**src/rtl/pipe_rca_adder.sv**
```systemverilog
// -----------------------------------------------------------------------------
// pipe_rca_adder
//
// Purpose:
//   Skewed ripple-carry adder pipeline. The WIDTH-bit add is split into
//   STAGES = WIDTH/CHUNK chunks; stage k adds operand chunk k together with
//   the registered carry out of stage k-1 (stage 0 uses ci). Input skew
//   registers delay chunk k by k cycles so it meets its carry. Output deskew
//   registers delay result chunk k by STAGES-1-k cycles so a whole beat
//   leaves together. Latency is STAGES cycles, throughput one beat per cycle.
//
// Parameters:
//   WIDTH     operand / sum width in bits (must be a multiple of CHUNK)
//   CHUNK     bits added per pipeline stage
//
// Ports:
//   clk       clock, all state updates on the rising edge
//   rst_n     asynchronous active-low reset
//   in_valid  operand beat valid
//   in_ready  block accepts a beat this cycle
//   a, b      unsigned operands
//   ci        carry-in
//   out_valid result valid
//   out_ready consumer accepts the result
//   sum       a+b+ci mod 2^WIDTH
//   co        carry-out of a+b+ci
//   ovf       signed overflow (only when PIPE_RCA_OVF_EN is defined)
//
// Handshake: a transfer happens on an edge where valid && ready are both 1.
//   The whole pipeline advances together on adv = !out_valid || out_ready;
//   in_ready is adv, so a stalled output freezes every register and the
//   presented result stays stable until it is taken.
//
// Build option:
//   PIPE_RCA_OVF_EN  adds output ovf (carry into MSB XOR co), aligned with sum.
// -----------------------------------------------------------------------------
module pipe_rca_adder #(
   parameter int WIDTH = 16,
   parameter int CHUNK = 4
) (
   input  logic             clk,
   input  logic             rst_n,
   input  logic             in_valid,
   output logic             in_ready,
   input  logic [WIDTH-1:0] a,
   input  logic [WIDTH-1:0] b,
   input  logic             ci,
   output logic             out_valid,
   input  logic             out_ready,
   output logic [WIDTH-1:0] sum,
   output logic             co
`ifdef PIPE_RCA_OVF_EN
   ,
   output logic             ovf
`endif
);

   localparam int STAGES = WIDTH / CHUNK;

   logic adv;

   // Per-stage views, each element driven from its own generate iteration.
   logic [CHUNK-1:0] a_stg   [STAGES];
   logic [CHUNK-1:0] b_stg   [STAGES];
   logic [CHUNK-1:0] res_out [STAGES];
   logic             stg_carry [STAGES];
   logic             stg_valid [STAGES];

   assign adv      = !out_valid || out_ready;
   assign in_ready = adv;

   for (genvar k = 0; k < STAGES; k++) begin : g_stage
      localparam int DLY_OUT = STAGES - 1 - k;

      logic             cin;
      logic             vin;
      logic [CHUNK:0]   add;
      logic [CHUNK-1:0] res_q;
      logic             carry_q;
      logic             valid_q;

      if (k == 0) begin : g_first
         // Chunk 0 is used in the cycle it is accepted.
         assign a_stg[k] = a[CHUNK-1:0];
         assign b_stg[k] = b[CHUNK-1:0];
         assign cin      = ci;
         assign vin      = in_valid;
      end else begin : g_skew
         // k-deep delay line so chunk k arrives together with carry k-1.
         logic [k-1:0][CHUNK-1:0] a_sk;
         logic [k-1:0][CHUNK-1:0] b_sk;

         always_ff @(posedge clk or negedge rst_n) begin
            if (!rst_n) begin
               a_sk <= '0;
               b_sk <= '0;
            end else if (adv) begin
               a_sk[0] <= a[k*CHUNK +: CHUNK];
               b_sk[0] <= b[k*CHUNK +: CHUNK];
               for (int d = 1; d < k; d++) begin
                  a_sk[d] <= a_sk[d-1];
                  b_sk[d] <= b_sk[d-1];
               end
            end
         end

         assign a_stg[k] = a_sk[k-1];
         assign b_stg[k] = b_sk[k-1];
         assign cin      = stg_carry[k-1];
         assign vin      = stg_valid[k-1];
      end

      // Only CHUNK full-adder bits in this path; the carry leaves registered.
      assign add = {1'b0, a_stg[k]} + {1'b0, b_stg[k]} + {{CHUNK{1'b0}}, cin};

      always_ff @(posedge clk or negedge rst_n) begin
         if (!rst_n) begin
            res_q   <= '0;
            carry_q <= 1'b0;
            valid_q <= 1'b0;
         end else if (adv) begin
            res_q   <= add[CHUNK-1:0];
            carry_q <= add[CHUNK];
            valid_q <= vin;
         end
      end

      assign stg_carry[k] = carry_q;
      assign stg_valid[k] = valid_q;

      if (DLY_OUT > 0) begin : g_deskew
         // Early chunks wait here until the last chunk of their beat is done.
         logic [DLY_OUT-1:0][CHUNK-1:0] dsk;

         always_ff @(posedge clk or negedge rst_n) begin
            if (!rst_n) begin
               dsk <= '0;
            end else if (adv) begin
               dsk[0] <= res_q;
               for (int d = 1; d < DLY_OUT; d++) begin
                  dsk[d] <= dsk[d-1];
               end
            end
         end

         assign res_out[k] = dsk[DLY_OUT-1];
      end else begin : g_no_deskew
         assign res_out[k] = res_q;
      end

      assign sum[k*CHUNK +: CHUNK] = res_out[k];

`ifdef PIPE_RCA_OVF_EN
      if (k == STAGES - 1) begin : g_ovf
         // Carry into the MSB recovered from the MSB's own sum bit.
         logic msb_cin;
         assign msb_cin = a_stg[k][CHUNK-1] ^ b_stg[k][CHUNK-1] ^ add[CHUNK-1];

         always_ff @(posedge clk or negedge rst_n) begin
            if (!rst_n) begin
               ovf <= 1'b0;
            end else if (adv) begin
               ovf <= msb_cin ^ add[CHUNK];
            end
         end
      end
`endif
   end

   assign co        = stg_carry[STAGES-1];
   assign out_valid = stg_valid[STAGES-1];

endmodule

```
**config.mk**
```make
export PLATFORM = ihp-sg13g2
export DESIGN_NAME = pipe_rca_adder
export DESIGN_NICKNAME = d
export VERILOG_FILES = /design/src/rtl/pipe_rca_adder.sv
export SDC_FILE = /design/constraint.sdc
export NUM_CORES = 1
export LEC_CHECK = 0
export BUFFER_PORTS_ARGS = -buffer_cell sg13g2_buf_4
export CORE_MARGIN = 20
export CORE_UTILIZATION = 57
export DETAILED_ROUTE_END_ITERATION = 10
export PLACE_DENSITY = 0.85
export SLEW_MARGIN = 10
export SYNTH_ARGS = -nofsm -noshare
export SYNTH_HDL_FRONTEND = slang
export SYNTH_SLANG_ARGS = --single-unit
```
**constraint.sdc**
```tcl
create_clock -name clk -period 1.15 [get_ports clk]
set_input_delay 0.0575 -clock clk [delete_from_list [all_inputs] [get_ports clk]]
set_output_delay 0.0575 -clock clk [all_outputs]
set_load 0.01 [all_outputs]
```
* Word level (Yosys, flattened, before mapping)
Index checks and enable logic that the tools add are counted.
Storage, ports and cells: register bits 96, latch bits 0, RAM bits 0, bits in read-only memories 0, bits of input ports 37, output and inout port bits 19, word-level logic and storage cells 40, memories kept 0
Cells by class: $add $sub $neg 8, multipliers 0, divide/modulo/power cells 0, magnitude comparators 0, eq/ne operators 0, shift operators 0, muxes and demuxes 0, bitwise logic cells 0, reduce and logical (&&, ||, !) cells 2
Operator list (count):
- 4-bit by 4-bit adder with 5-bit output | 4
- 5-bit by 1-bit adder with 5-bit output | 4
- 1-bit zero test | 1
- 1-bit logical OR | 1

* Longest topological paths before layout
Gate-level depths: netlist of the first run.
depth in word-level cells 2, depth in mapped cells 6, gate-level depth less buffers 6

* Worst setup path after synthesis of the first run
No wires, ideal clock.
kind reg2reg, start point register g_stage[3].g_skew.a_sk (netlist bit a_stg[1]), end point register g_stage[3].res_q[3], library setup time 0.117 ns, arrival time 0.790 ns, data required time 1.033 ns, setup slack 0.242 ns, cell stages (with the launch flop) 6, buffers on the path 0, period minus slack after synthesis 0.908 ns, cells stage by stage dfrbpq_1 > nor2_2 > or4_1 > a21oi_2 > mux2_1 > nand2_2
On the way: cells in the longest elaborated chain, start to end 2
RTL lines:
- from (decl) | line 90 | logic [k-1:0][CHUNK-1:0] a_sk;
- from (signal, indexed assignment) | line 101 | a_sk[d] <= a_sk[d-1];
- 4-bit by 4-bit adder with 5-bit output | line 114 | assign add = {1'b0, a_stg[k]} + {1'b0, b_stg[k]} + {{CHUNK{1'b0}}, cin};
- 5-bit by 1-bit adder with 5-bit output | line 114
- to (signal assigned) | line 122 | res_q <= add[CHUNK-1:0];
- to (decl) | line 78 | logic [CHUNK-1:0] res_q;
Every way passes these cells. A chain may end at the register's enable or synchronous reset.

* Final worst setup path of the first run
start point register g_stage[3].valid_q, in the netlist out_valid, end point register g_stage[2].res_q[1]
On the way: cells in the longest elaborated chain, start to end 2
RTL lines:
- from (decl) | line 80 | logic valid_q;
- from (signal assigned) | line 124 | valid_q <= vin;
- 1-bit zero test | line 69 | assign adv = !out_valid || out_ready;
- 1-bit logical OR | line 69
- to (signal assigned) | line 122
- to (decl) | line 78
Every way passes these cells.

==> reports/results.ini, run 1 <==
[status]
status = complete, but fails checks
violations = fanout limit

[placed_design]
placed_area_um2 = 8890
place_inst = 431
gp_congestion = 0.488
post-dp-hpwl_mm = 9.13
port-buffer-count = 55

[yosys]
synth.cell_area_um2 = 7930
synth_seq_area_share_pct = 59.3
post_synth_most_frequent_cells = dfrbpq_1, mux2_1, nor2_1
yosysMostFrequentCell = dfrbpq_1
ys_types = 29
synth_area_leaders = dfrbpq_1, mux2_1, xnor2_1, nor2_1, xor2_1
synth_ff_type = dfrbpq_1
synth_top_area_share_pct = 59.3
synth_largest_area_cell = dfrbpq_1
ys_ff_latch = 96
syn-num-nets = 387
yosysWarnings = 1
avgSynthCellArea_um2 = 22.6
synth_cells = 350

[timing]
fin_setup_tns_ns = 0
finalCriticalPeriod_ns = 1.07
setup_viol = 0
relSlewSlack_pct = 91.3
slew_viol_final = 0
drv_fanout = 1
timing.fmax_mhz = 937
finClkSkew_ns = 0.00478
worst_pin_slew_ns = 0.218
rsz0062_at_grt = false
final-hold-violation-count = 0
period_share_pct = 92.8

[global_route]
grt_max_degree = 17
grt_usage_pct = 7.06
grt_first_pass_wirelength_mm = 19.5
grt_pass1_vias = 3106
grt-ovfl-total = 0
antenna_found_initial = 0

[power_and_ir_drop]
ir_worst_vdd_mv = 13.1
cellPowerDensity_nw_per_um2 = 1260
power_mw = 12.3
leakage_nw = 312

[clock_tree]
tritoncts = built
htreeDepth = 4
cts_buffers = 17
cts.sinks = 96
cts_max_path_buffers = 2
insertion_delay_ns = 0.34
cts.clk_slew.worst_paths_ns = 0.04
cts_root_buffer = buf_4

[min_path]
hp-class = in -> reg

[worst_setup_path]
required_ns = 1.36
worstSetupEndpointType = flop
worstSetupPathType = reg -> reg
path_max_fanout = 8
worst_setup_path_start_kind = flop
crit_arrival_ns = 1.28

[die]
die_height_um = 158
nWellTaps = 0
die_w_um = 158
coreArea_um2 = 13300
start_util_pct = 59.4
io_pins = 56
num_rows = 30
dieArea_um2 = 24900

[final_layout]
fin_area_um2 = 9770
fin_cells = 477
syn_to_final_growth_pct = 23.2
drive_gt1_share_pct = 20.5
fin_nets = 516
nFillCells = 528
n_antenna_cell = 0

[detailed_routing]
viasPerCell = 6.02
drt_iter0_markers = 150
dr_total_vias = 2870
wl_per_cell_um = 25.6
totalWireLength_mm = 12.2
antenna_left = 0
drt-pass1-iter-count = 4
drc_errors = 0

[flow_run]
drv_cap = 0

==> path summary, 6_finish.rpt <==
path / from / endpoint / slack (ns) / depth (start not counted)
setup reg to reg: out_valid$_DFFE_PN0P_ / g_stage[2].res_q[1]$_DFFE_PN0P_ / 0.08 / 6
min in group asynchronous: rst_n / g_stage[3].g_skew.b_sk[0]$_DFFE_PN0P_ / 0.30 / 2
setup / recovery: out_valid$_DFFE_PN0P_ / g_stage[2].res_q[1]$_DFFE_PN0P_ / 0.08 / 6
max in group asynchronous: rst_n / g_stage[1].g_skew.b_sk[0]$_DFFE_PN0P_ / 0.41 / 4
hold / removal: b[3] / g_stage[0].carry_q$_DFFE_PN0P_ / 0.01 / 4
hold reg to reg: g_stage[2].valid_q$_DFFE_PN0P_ / out_valid$_DFFE_PN0P_ / 0.28 / 1
==> placed cells by master (no fill, tap or decap), types with 4 or more instances in the layout <==
master / n
a21o_1: 4
nor2_2: 4
o21ai_1: 17
nor2_1: 24
buf_4: 60
nand3_1: 4
buf_1: 38
xnor2_1: 16
dfrbpq_1: 96
xor2_1: 12
a21oi_1: 14
nand2b_1: 6
nand4_1: 9
dlygate4sd3_1: 28
buf_8: 17
a21oi_2: 5
mux2_1: 78
buf_2: 5
nor3_1: 5
nand2_1: 22
==> registers in the layout (all words and copies together) (netlist names) <==
signal,cells
a_stg,8
b_stg,8
co,1
g_stage.carry_q,3
g_stage.g_deskew.dsk,16
g_stage.g_skew.a_sk,16
g_stage.g_skew.b_sk,16
g_stage.res_q,16
g_stage.valid_q,3
out_valid,1
sum,8
==> area by class of cell <==
class	instances	area, um2	area share [%]
clock buffer	17	392	4.01
timing repair buffer	131	1660	17.0
inverter	1	7.26	0.0743
sequential	96	4700	48.2
multi-input combinational	232	3000	30.8
==> critical path, cell delays in order (launching register included) <==
cell and delay, ns:
dfrbpq_1 0.18, nor2b_2 0.12, buf_1 0.12, buf_1 0.22, buf_1 0.18, nand2_1 0.08, o21ai_1 0.04
==> where the power goes <==
group          internal, mW  total, mW  switching [mW]
Combinational          1.96       3.34            1.38
Clock                  1.05       1.83           0.783
Sequential             6.44       7.08           0.643
Total                  9.45       12.3            2.80
==> metrics by stage <==
stage	setup slack, ns	hold WS [ns]	util, %
3_5_place_dp	0.162	0.252	66.6
3_3_place_gp	0.184	0.252	66.6
5_1_grt	0.0188	0.0137	73.2
4_1_cts	0.0307	0.00166	73.1
2_1_floorplan	0.242	0.155	-
6_report	0.0825	0.0134	73.2
==> cell families after synthesis <==
family,after synthesis,synth area share (%)
muxes,78,17.9
buffers and inverters,22,2.77
and+or+nand+nor,86,9.82
DFF,96,59.3
xor gates and xnor gates,28,5.13
AOI/OAI and AO/OA,40,5.10
==> per-layer routing <==
metal   up-vias  wire (um)  GRT usage, %
Metal5        -          0             0
Metal4        0        181         0.130
Metal3       36       5290          10.9
Metal2     1287       6760          18.1
Metal1     1547          -             -
==> repair_timing <==
action	4_1_cts	5_1_grt
hold buffers	28	0
setup buffers	1	0
hold endpoints to repair	31	0
setup endpoints to repair	1	1
gates resized for setup	2	2
Note: power is estimated with default switching activity, not from simulation.
==> run 2: changes to the inputs <==
--- a/config.mk
+++ b/config.mk
@@ -7,9 +7,9 @@
 export LEC_CHECK = 0
 export BUFFER_PORTS_ARGS = -buffer_cell sg13g2_buf_4
 export CORE_MARGIN = 20
-export CORE_UTILIZATION = 57
+export CORE_UTILIZATION = 45
 export DETAILED_ROUTE_END_ITERATION = 10
-export PLACE_DENSITY = 0.85
+export PLACE_DENSITY = 0.7
 export SLEW_MARGIN = 10
 export SYNTH_ARGS = -nofsm -noshare
 export SYNTH_HDL_FRONTEND = slang
==> reports/results.ini, run 2 (same netlist as run 1, synthesis figures left out) <==
[power_and_ir_drop]
ir_worst_vdd_mv = 8.18
p_int_mw = 9.50
cellPowerDensity_nw_per_um2 = 1240
p_sw_share_pct = 22.3
leakage_nw = 531
p_seq_share_pct = 57.8
p_clk_share_pct = 15.0
power_mw = 12.2
combPwrFrac_pct = 27.2
power.switching_mw = 2.73

[status]
violations = fanout limit
status = complete, but fails checks

[placed_design]
gp_congestion = 0.501
place_ws_ns = 0.155
placed_area_um2 = 8930
port-buffer-count = 55
place_inst = 431
post-dp-hpwl_mm = 8.69

[worst_setup_path]
worstReg2RegStart = out_valid$_DFFE_PN0P_
cp-startpoint = out_valid$_DFFE_PN0P_
rr_worst_depth = 6
r2r_end = g_stage[0].g_deskew.dsk[6]$_DFFE_PN0P_
worstSetupEndpointType = flop
path_max_fanout = 8
endpoint = g_stage[0].g_deskew.dsk[6]$_DFFE_PN0P_
rrSetupSlack_ns = 0.06
worst_setup_path_start_kind = flop
crit_arrival_ns = 1.30
worstSetupPathType = reg -> reg
required_ns = 1.37

[detailed_routing]
wl_metal3_mm = 5.30
wl_per_cell_um = 24.3
wl_metal2_mm = 6.23
viasPerCell = 5.92
metal4WireLength_um = 165
totalWireLength_mm = 11.7
drc_errors = 0
drt-pass1-iter-count = 4
drt_iter0_markers = 97
dr_total_vias = 2848
antenna_left = 0

[timing]
slew_viol_final = 0
rsz0062_at_grt = false
relSlewSlack_pct = 90.9
finalCriticalPeriod_ns = 1.09
finClkSkew_ns = 0.00317
worst_pin_slew_ns = 0.229
whs_ns = 0.0241
setup_ws_ns = 0.0622
fin_setup_tns_ns = 0
final-hold-violation-count = 0
setup_viol = 0
period_share_pct = 94.6
drv_fanout = 1
timing.fmax_mhz = 919

[die]
dieArea_um2 = 29800
num_rows = 34
nWellTaps = 0
die_height_um = 173
io_pins = 56
start_util_pct = 46.6
coreArea_um2 = 17000
die_w_um = 173

[global_route]
antenna_found_initial = 0
grt_max_degree = 17
grt_first_pass_wirelength_mm = 19.2
grt-ovfl-total = 0
grt_pass1_vias = 3126
grt_usage_pct = 5.69

[final_layout]
fin_nets = 520
fin_area_um2 = 9860
syn_to_final_growth_pct = 24.3
n_antenna_cell = 0
layout_common_cells = dfrbpq_1, mux2_1, buf_4, buf_1, dlygate4sd3_1
fin_cells = 481
final_common_cell = dfrbpq_1
drive_gt1_share_pct = 21.2
utilization_pct = 57.9

[clock_tree]
htreeDepth = 4
insertion_delay_ns = 0.34
cts.clk_slew.worst_paths_ns = 0.04
cts_buffers = 17
tritoncts = built
cts_root_buffer = buf_4
cts_max_path_buffers = 2
cts.sinks = 96

[min_path]
hp-class = in -> reg
hold_start = a[2]

[flow_run]
drv_cap = 0

[run 2: cell count changes in the layout (fill, tap and decap cells not counted)]
cell           change
dlygate4sd3_1      +3
inv_4              +1
buf_8              +2
buf_1              -3
inv_2              -1
buf_2              +3
buf_4              -1
[run 2: routing by layer]
| layer | track usage (%) | vias to the layer above | share of wire (%) |
|---|---|---|---|
| Metal3 | 9.43 | 28 | 45 |
| Metal4 | 0 | 0 | 1.4 |
| Metal1 | - | 1559 | - |
| Metal2 | 13.8 | 1261 | 53 |
| Metal5 | 0 | - | 0 |
[run 2: critical path, stage by stage, from the launching register on]
cell,delay (ns)
dfrbpq_1,0.19
nor2b_2,0.14
buf_2,0.10
buf_4,0.12
buf_8,0.09
buf_1,0.14
mux2_1,0.19
[run 2: cell type report]
| type | count | area [um2] |
|---|---|---|
| fill | 854 | 7170 |
| sequential | 96 | 4700 |
| multi-input combinational | 232 | 3000 |
| timing repair buffer | 135 | 1750 |
| clock buffer | 17 | 392 |
| inverter | 1 | 10.9 |
[run 2: how the worst min path moves through the flow]
stage / slack [ns] / cells past startpoint / end
after floorplan: 0.15 / 0 / a_stg[0]$_DFFE_PN0P_
after global placement: 0.25 / 2 / g_stage[3].g_skew.a_sk[2]$_DFFE_PN0P_
after detailed placement: 0.25 / 2 / g_stage[2].g_skew.a_sk[1]$_DFFE_PN0P_
after CTS: 0.005 / 4 / g_stage[0].carry_q$_DFFE_PN0P_
after global routing: 0.02 / 4 / g_stage[2].g_deskew.dsk[3]$_DFFE_PN0P_
final: 0.02 / 4 / g_stage[0].res_q[2]$_DFFE_PN0P_
[run 2: repair_timing]
item / CTS / global route
setup buffers: 0 / 2
endpoints found under the hold margin: 31 / 1
hold buffers: 30 / 1
cloned: 0 / 0
setup endpoints to repair: 1 / 1
resized for setup: 2 / 1
[run 2: power groups by stage]
stage | Sequential, mW | Clock [mW] | Combinational [mW]
after floorplan | 6.97 | 0 | 2.36
after global placement | 7.11 | 0 | 3.19
after detailed placement | 7.14 | 0 | 3.26
after CTS | 7.10 | 1.88 | 3.34
after global routing | 7.21 | 2.00 | 3.66
final | 7.07 | 1.84 | 3.32
